`src/rtl/seq_alu_if.sv`:
```
// seq_alu_if: request/response bundle between the control unit and seq_alu.
// The master (control unit) drives start/opcode/operands and watches busy/done.
interface seq_alu_if #(
    parameter int DATA_WIDTH = 32,
    parameter int SEL_WIDTH  = 16
);
    logic                  start;
    logic [SEL_WIDTH-1:0]  ALU_Sel;
    logic [DATA_WIDTH-1:0] A;
    logic [DATA_WIDTH-1:0] B;
    logic                  busy;
    logic                  done;
    logic [DATA_WIDTH-1:0] ZHigh;
    logic [DATA_WIDTH-1:0] ZLow;
    logic                  carry;
    logic                  div_zero;

    modport master (
        output start, ALU_Sel, A, B,
        input  busy, done, ZHigh, ZLow, carry, div_zero
    );

    modport slave (
        input  start, ALU_Sel, A, B,
        output busy, done, ZHigh, ZLow, carry, div_zero
    );
endinterface

```
`src/rtl/seq_alu.sv`:
```
// seq_alu: registered multi-cycle ALU. Single-cycle ops finish on the start
// edge; MUL is iterative Booth, DIV is iterative non-restoring plus a fix-up.
// Build option: define SEQ_ALU_MUL_RADIX4_EN for radix-4 Booth (W/2 steps).
module seq_alu #(
    parameter int DATA_WIDTH = 32,
    parameter int SEL_WIDTH  = 16
) (
    input  logic        clock,
    input  logic        clear_n,
    seq_alu_if.slave    bus
);
    localparam int W  = DATA_WIDTH;
    localparam int SW = $clog2(W);
`ifdef SEQ_ALU_MUL_RADIX4_EN
    localparam int MSTEPS = W / 2;
`else
    localparam int MSTEPS = W;
`endif

    typedef enum logic [1:0] {IDLE, MUL, DIV, DIV_FIX} state_t;

    state_t          state_q;
    logic [SW-1:0]   cnt_q;
    logic            done_q, carry_q, dz_q;
    logic [W-1:0]    zhi_q, zlo_q;
    // Booth state: {hi, lo, q-1}; hi carries two guard bits for the 2M multiple
    logic [W+1:0]    mhi_q;
    logic [W-1:0]    mlo_q, mcand_q;
    logic            mq_q;
    // Divider state: signed partial remainder, quotient/dividend shifter, |divisor|
    logic [W+1:0]    rem_q;
    logic [W-1:0]    quo_q, dvs_q;
    logic            negq_q, negr_q;

    logic [SW-1:0]   amt;
    logic [2*W-1:0]  rolx, rorx;
    logic [W-1:0]    a_mag, b_mag;
    logic [W-1:0]    alu_hi, alu_lo;
    logic            alu_c, alu_dz;
    logic [W:0]      sum;

    assign amt   = bus.B[SW-1:0];
    assign rolx  = {bus.A, bus.A} << amt;
    assign rorx  = {bus.A, bus.A} >> amt;
    assign a_mag = bus.A[W-1] ? -bus.A : bus.A;
    assign b_mag = bus.B[W-1] ? -bus.B : bus.B;

    // Single-cycle result, including divide-by-zero and invalid opcodes
    always_comb begin
        alu_hi = '0;
        alu_lo = '0;
        alu_c  = 1'b0;
        alu_dz = 1'b0;
        sum    = '0;
        case (bus.ALU_Sel)
            SEL_WIDTH'(1):  alu_lo = bus.A & bus.B;
            SEL_WIDTH'(2):  alu_lo = bus.A | bus.B;
            SEL_WIDTH'(3):  alu_lo = ~bus.B;
            SEL_WIDTH'(4):  alu_lo = bus.A ^ bus.B;
            SEL_WIDTH'(5):  alu_lo = ~(bus.A | bus.B);
            SEL_WIDTH'(6):  alu_lo = -bus.B;
            SEL_WIDTH'(7):  alu_lo = rolx[2*W-1:W];
            SEL_WIDTH'(8):  alu_lo = rorx[W-1:0];
            SEL_WIDTH'(9):  alu_lo = bus.A << amt;
            SEL_WIDTH'(10): alu_lo = bus.A >> amt;
            SEL_WIDTH'(11): alu_lo = $signed(bus.A) >>> amt;
            SEL_WIDTH'(12): begin
                sum    = {1'b0, bus.A} + {1'b0, bus.B};
                alu_lo = sum[W-1:0];
                alu_c  = sum[W];
            end
            SEL_WIDTH'(13): begin
                sum    = {1'b0, bus.A} + {1'b0, ~bus.B} + (W+1)'(1);
                alu_lo = sum[W-1:0];
                alu_c  = sum[W];
            end
            SEL_WIDTH'(15): begin
                // only reaches the output path when the divisor is zero
                alu_lo = '1;
                alu_hi = bus.A;
                alu_dz = 1'b1;
            end
            default: ;
        endcase
    end

    logic [W+1:0] m_hi, m_ext, m_add, mul_hi_d;
    logic [W-1:0] m_lo, mul_lo_d;
    logic         m_q, mul_q_d;

    // One Booth step; from IDLE the first step is applied to the port operands
    always_comb begin
        m_hi  = (state_q == IDLE) ? '0 : mhi_q;
        m_lo  = (state_q == IDLE) ? bus.B : mlo_q;
        m_q   = (state_q == IDLE) ? 1'b0 : mq_q;
        m_ext = (state_q == IDLE) ? {{2{bus.A[W-1]}}, bus.A} : {{2{mcand_q[W-1]}}, mcand_q};
`ifdef SEQ_ALU_MUL_RADIX4_EN
        case ({m_lo[1:0], m_q})
            3'b001, 3'b010: m_add = m_hi + m_ext;
            3'b011:         m_add = m_hi + (m_ext << 1);
            3'b100:         m_add = m_hi - (m_ext << 1);
            3'b101, 3'b110: m_add = m_hi - m_ext;
            default:        m_add = m_hi;
        endcase
        mul_q_d  = m_lo[1];
        mul_lo_d = {m_add[1:0], m_lo[W-1:2]};
        mul_hi_d = {{2{m_add[W+1]}}, m_add[W+1:2]};
`else
        case ({m_lo[0], m_q})
            2'b01:   m_add = m_hi + m_ext;
            2'b10:   m_add = m_hi - m_ext;
            default: m_add = m_hi;
        endcase
        mul_q_d  = m_lo[0];
        mul_lo_d = {m_add[0], m_lo[W-1:1]};
        mul_hi_d = {m_add[W+1], m_add[W+1:1]};
`endif
    end

    logic [W+1:0] d_r, d_sh, d_div, rem_d, r_fix;
    logic [W-1:0] d_q, quo_d, r_mag;

    // One non-restoring step on magnitudes, plus the final remainder correction
    always_comb begin
        d_r   = (state_q == IDLE) ? '0 : rem_q;
        d_q   = (state_q == IDLE) ? a_mag : quo_q;
        d_div = (state_q == IDLE) ? {2'b00, b_mag} : {2'b00, dvs_q};
        d_sh  = {d_r[W:0], d_q[W-1]};
        rem_d = d_r[W+1] ? d_sh + d_div : d_sh - d_div;
        quo_d = {d_q[W-2:0], ~rem_d[W+1]};
        r_fix = rem_q[W+1] ? rem_q + {2'b00, dvs_q} : rem_q;
        r_mag = r_fix[W-1:0];
    end

    assign bus.busy     = (state_q != IDLE);
    assign bus.done     = done_q;
    assign bus.ZHigh    = zhi_q;
    assign bus.ZLow     = zlo_q;
    assign bus.carry    = carry_q;
    assign bus.div_zero = dz_q;

    // Control FSM with registered result/flag outputs
    always_ff @(posedge clock or negedge clear_n) begin
        if (!clear_n) begin
            state_q <= IDLE;
            cnt_q   <= '0;
            done_q  <= 1'b0;
            carry_q <= 1'b0;
            dz_q    <= 1'b0;
            zhi_q   <= '0;
            zlo_q   <= '0;
            mhi_q   <= '0;
            mlo_q   <= '0;
            mq_q    <= 1'b0;
            mcand_q <= '0;
            rem_q   <= '0;
            quo_q   <= '0;
            dvs_q   <= '0;
            negq_q  <= 1'b0;
            negr_q  <= 1'b0;
        end else begin
            done_q <= 1'b0;
            case (state_q)
                IDLE: if (bus.start) begin
                    if (bus.ALU_Sel == SEL_WIDTH'(14)) begin
                        state_q <= MUL;
                        cnt_q   <= SW'(1);
                        mcand_q <= bus.A;
                        mhi_q   <= mul_hi_d;
                        mlo_q   <= mul_lo_d;
                        mq_q    <= mul_q_d;
                    end else if (bus.ALU_Sel == SEL_WIDTH'(15) && bus.B != '0) begin
                        state_q <= DIV;
                        cnt_q   <= SW'(1);
                        dvs_q   <= b_mag;
                        negq_q  <= bus.A[W-1] ^ bus.B[W-1];
                        negr_q  <= bus.A[W-1];
                        rem_q   <= rem_d;
                        quo_q   <= quo_d;
                    end else begin
                        zhi_q   <= alu_hi;
                        zlo_q   <= alu_lo;
                        carry_q <= alu_c;
                        dz_q    <= alu_dz;
                        done_q  <= 1'b1;
                    end
                end
                MUL: begin
                    mhi_q <= mul_hi_d;
                    mlo_q <= mul_lo_d;
                    mq_q  <= mul_q_d;
                    if (cnt_q == SW'(MSTEPS - 1)) begin
                        state_q <= IDLE;
                        zhi_q   <= mul_hi_d[W-1:0];
                        zlo_q   <= mul_lo_d;
                        carry_q <= 1'b0;
                        dz_q    <= 1'b0;
                        done_q  <= 1'b1;
                    end else begin
                        cnt_q <= cnt_q + SW'(1);
                    end
                end
                DIV: begin
                    rem_q <= rem_d;
                    quo_q <= quo_d;
                    if (cnt_q == SW'(W - 1)) state_q <= DIV_FIX;
                    else                     cnt_q   <= cnt_q + SW'(1);
                end
                DIV_FIX: begin
                    state_q <= IDLE;
                    zlo_q   <= negq_q ? -quo_q : quo_q;
                    zhi_q   <= negr_q ? -r_mag : r_mag;
                    carry_q <= 1'b0;
                    dz_q    <= 1'b0;
                    done_q  <= 1'b1;
                end
                default: state_q <= IDLE;
            endcase
        end
    end
endmodule

```
`src/flat_wrapper.sv`:
```
// flat-port wrapper written by rule: the top's interface ports become plain ports
module seq_alu_flat 
#(
    parameter int DATA_WIDTH = 32,
    parameter int SEL_WIDTH  = 16
)
  (clock, clear_n, bus_start, bus_ALU_Sel, bus_A, bus_B, bus_busy, bus_done, bus_ZHigh, bus_ZLow, bus_carry, bus_div_zero);
  seq_alu_if #(.DATA_WIDTH(DATA_WIDTH), .SEL_WIDTH(SEL_WIDTH)) bus_i ();
  input  logic clock;
  input  logic clear_n;
  input wire logic [$bits(bus_i.start)-1:0] bus_start;
  input wire logic [$bits(bus_i.ALU_Sel)-1:0] bus_ALU_Sel;
  input wire logic [$bits(bus_i.A)-1:0] bus_A;
  input wire logic [$bits(bus_i.B)-1:0] bus_B;
  output wire logic [$bits(bus_i.busy)-1:0] bus_busy;
  output wire logic [$bits(bus_i.done)-1:0] bus_done;
  output wire logic [$bits(bus_i.ZHigh)-1:0] bus_ZHigh;
  output wire logic [$bits(bus_i.ZLow)-1:0] bus_ZLow;
  output wire logic [$bits(bus_i.carry)-1:0] bus_carry;
  output wire logic [$bits(bus_i.div_zero)-1:0] bus_div_zero;
  assign bus_i.start = bus_start;
  assign bus_i.ALU_Sel = bus_ALU_Sel;
  assign bus_i.A = bus_A;
  assign bus_i.B = bus_B;
  assign bus_busy = bus_i.busy;
  assign bus_done = bus_i.done;
  assign bus_ZHigh = bus_i.ZHigh;
  assign bus_ZLow = bus_i.ZLow;
  assign bus_carry = bus_i.carry;
  assign bus_div_zero = bus_i.div_zero;
  seq_alu #(.DATA_WIDTH(DATA_WIDTH), .SEL_WIDTH(SEL_WIDTH)) u_core (.clock(clock), .clear_n(clear_n), .bus(bus_i));
endmodule
```
`config.mk`:
```
export PLATFORM = asap7
export DESIGN_NAME = seq_alu_flat
export DESIGN_NICKNAME = d
export VERILOG_FILES = /design/src/rtl/seq_alu_if.sv /design/src/rtl/seq_alu.sv /design/src/flat_wrapper.sv
export SDC_FILE = /design/constraint.sdc
export NUM_CORES = 2
export LEC_CHECK = 0
export ABC_AREA = 0
export BUFFER_PORTS_ARGS = -buffer_cell BUFx2_ASAP7_75t_R
export CORE_AREA = 1 1 59.6 36.4
export CORNER = BC
export CTS_CLUSTER_DIAMETER = 20
export DETAILED_ROUTE_END_ITERATION = 8
export DIE_AREA = 0 0 60.6 37.4
export PLACE_DENSITY_LB_ADDON = 0.15
export SKIP_CTS_REPAIR_TIMING = 1
export SLEW_MARGIN = 15
export SYNTH_ARGS = -nofsm -noshare
export SYNTH_HDL_FRONTEND = slang
export SYNTH_SLANG_ARGS = --single-unit
```
`constraint.sdc`:
```
# times in ps, capacitances in fF
create_clock -name clock -period 1035 [get_ports clock]
set_clock_uncertainty 15 [all_clocks]
set_input_delay 0 -clock clock [delete_from_list [all_inputs] [get_ports clock]]
set_output_delay 0 -clock clock [all_outputs]
set_load 2 [all_outputs]
```
==> impl_metrics.csv <==
group,metric,value,unit
yosys,synthArstFlopShare,1.000,
setup_path,end_kind,"register",
placed_design,dp_hpwl,20.76,mm
setup_path,critical_path_class,"reg2reg",
run_status,violations,"hold timing, slew limit",
detailed_routing,wl_m4,4.936,mm
yosys,avgSynthCellArea,0.1156,um2
placed_design,place.gp.congestion,0.6968,
detailed_routing,drcViolationCount,0,
final_layout,nets,5650,
die,start_util,0.2997,
detailed_routing,drt-total-wl,27.89,mm
yosys,yosysSeqAreaShare,0.1674,
detailed_routing,wl_per_cell,4.675,um
sta,final_max_slew_viol_count,3,
yosys,synth_cell_types,52,
clocking,htreeDepth,1,
global_routing,first_global_vias,44367,
detailed_routing,avgViaCountPerCell,9.838,
setup_path,critPathArrivalTime,868,ps
setup_path,crit_chain,"AND2x4 > INVx5 > BUFx6f > OR4x1 > AND4x1 > OR5x1 > OR4x1 > OR5x2 > OR4x1 > AND2x2 > XNOR2x2 > XNOR2x2 > OR5x1 > OA211x2 > OA31x2 > XNOR2x1 > NAND2x1 > OA21x2",
sta,timing.hold.ws,-3.083,ps
pwr,power.density,2062,nW/um2
run_status,outcome,"finished with violations",
detailed_routing,drt-initial-drc-count,1523,
pwr,total_power,1334,uW
pwr,ir_worst_vdd,0.002350,V
sta,slew-limit-headroom,-0.01014,
sta,finalHoldViolations,3,
sta,period_needed,822.7,ps
sta,fin_crit_sh,0.7949,
setup_path,cp_slowest_cell,"OR4x1",
detailed_routing,vias,58686,
placed_design,io_buffer_count,150,
clocking,path_clk_slew,16,ps
die,die_h,37.40,um
sta,finalSetupTns,0,ps
sta,max_clock_freq,1216,MHz
yosys,yosysTopAreaCellShare,0.1674,
yosys,synth_area_leaders,"DFFASRHQNx1 (17%), AO21x1 (10%), XNOR2x2 (7.4%)",
global_routing,grt.overflow.total,0,
detailed_routing,ant_nets,0,
yosys,synthCells,5328,
yosys,synthMostInstantiatedCell,"AO21x1",
die,design.core.area,2055,um2
detailed_routing,firstDrtPassIters,4,
setup_path,r2r-end,"u_core.rem_q[33]",
final_layout,fin_util,0.3150,
clocking,root_buffer,"BUFx16f",
setup_path,r2r_cells,18,
pwr,power_leakage,0.4462,uW
clocking,cts_buffers,18,
final_layout,syn2layout_area_growth,5.095,%
sta,setup_violations,0,
yosys,synth_commonest_cells,"AO21x1 (704), BUFx2 (461), OA21x2 (347), NAND2x1 (336), AND2x2 (325)",
yosys,ys_ff_latch,272,
clocking,clk_latency,76,ps
setup_path,crit_required,1080,ps
detailed_routing,m2_length,11.29,mm
clocking,clock-sinks,272,
clocking,clock_path_buffers,3,
clocking,cts_tree,"done",
die,die_x,60.60,um
setup_path,slowest_delay,81,ps
global_routing,grt_max_degree,112,
detailed_routing,wl_m3,10.84,mm
yosys,syn-cell-area,615.8,um2
sta,rsz0062_at_grt,"no",
yosys,synth_top_cell_by_area,"DFFASRHQNx1",
job,max_cap_violations,0,
global_routing,grt_pass1_wl,35.70,mm
setup_path,crit_top_cell,"OR4x1",
global_routing,grt_use_total,0.1367,
min_path,hp-class,"in2reg",
die,rows,130,
yosys,yosys_warnings,1,
setup_path,reg2reg_slack,212,ps
yosys,ys.flop_type,"DFFASRHQNx1",
min_path,hold_path_end,"u_core.dvs_q[26]",
final_layout,diodes,0,
final_layout,drive_gt1_frac,0.3976,
die,ios,151,
min_path,worstHoldStart,"bus_B[26]",
sta,worst_slew_pin_slew,323.2,ps
setup_path,worst_setup_path_start_kind,"register",
setup_path,timing.rr.start,"u_core.state_q[1]",
setup_path,path_max_fanout,73,
min_path,min_path_cells,6,
die,die_area,2266,um2
## area by class of cell
class,instances,area (um2)
tap,392,11.43
clock inverter,10,2.391
timing repair buffer,433,33.96
tie,272,11.90
inverter,314,13.84
fill,10272,1407
multi-input combinational,4250,461.9
clock buffer,22,8.661
sequential,272,103.1
## logic make-up (layout without fill, tap and decap cells)
group	after synthesis	in the layout	synth area share
xor gates and xnor gates	403	403	0.1051
AOI/OAI and AO/OA	1921	1921	0.3476
and+or+nand+nor	1803	1803	0.2703
buffers and inverters	805	779	0.08253
adders and majority gates	123	123	0.02692
other	1	272	0.00007103
DFF	272	272	0.1674
## worst max path at each step
| stage | slack, ps | to | from |
|---|---|---|---|
| final | 212 | u_core.rem_q[33] | u_core.state_q[1] |
| after global routing | 203 | u_core.rem_q[33] | u_core.state_q[1] |
| after CTS | 241 | u_core.rem_q[33] | u_core.state_q[1] |
| after detailed placement | 241 | u_core.rem_q[33] | u_core.state_q[1] |
| after global placement | 254 | u_core.rem_q[33] | u_core.state_q[1] |
| after floorplan | 355 | u_core.rem_q[32] | u_core.state_q[0] |
## power by group
group / internal, uW / switching, uW
Clock: 262 / 192
Combinational: 245 / 320
Sequential: 307 / 8.51
## per-layer routing
metal  vias to the layer above  track usage  share of wire
M1                       19142            -              -
M2                       33799       0.3407           0.40
M3                        5233       0.2157           0.39
M4                         472      0.09623           0.18
M5                          38      0.02278          0.024
M6                           2     0.005831         0.0046
M7                           -    0.0008558        0.00054
## sequential cells by signal, summed over array words and instances (netlist names)
signal               count
u_core.mhi_q            33
u_core.rem_q            34
u_core.bus.done          1
u_core.mcand_q          32
u_core.bus.ZLow         32
u_core.dvs_q            32
u_core.mq_q              1
u_core.bus.ZHigh        32
u_core.bus.div_zero      1
u_core.cnt_q             5
u_core.negr_q            1
u_core.mlo_q            32
u_core.state_q           2
u_core.bus.carry         1
u_core.negq_q            1
u_core.quo_q            32
## layout by cell type (no fill, tap or decap), types with 221 or more instances in the layout
master / Yosys / layout
OA21x2: 347 / 347
AND2x2: 325 / 325
DFFASRHQNx1: 272 / 272
OA211x2: 221 / 221
BUFx2: 461 / 365
INVx1: 313 / 310
NAND2x1: 336 / 335
XNOR2x2: 283 / 283
NOR2x1: 309 / 309
TIEHIx1: 1 / 272
AO21x1: 704 / 704
## worst max-delay path: cells and delay by family (launching register included)
| kind | cells | cell delay (ps) |
|---|---|---|
| and+or+nand+nor | 10 | 425 |
| buffers and inverters | 2 | 95 |
| xor gates and xnor gates | 3 | 72 |
| AOI/OAI and AO/OA | 3 | 69 |
| DFF | 1 | 48 |
## metrics by stage
step	setup WS (ps)	cell area [um2]	cells	hold WS [ps]
floorplan	355.0	627.7	5599	-31.90
global placement	253.6	619.8	5715	-0.8797
detailed placement	240.7	619.8	5715	-1.422
CTS	241.1	630.8	5747	-83.15
global route	203.1	647.2	5965	-1.119
finish	212.3	647.2	5965	-3.083
Note: power is estimated with default switching activity, not from simulation.
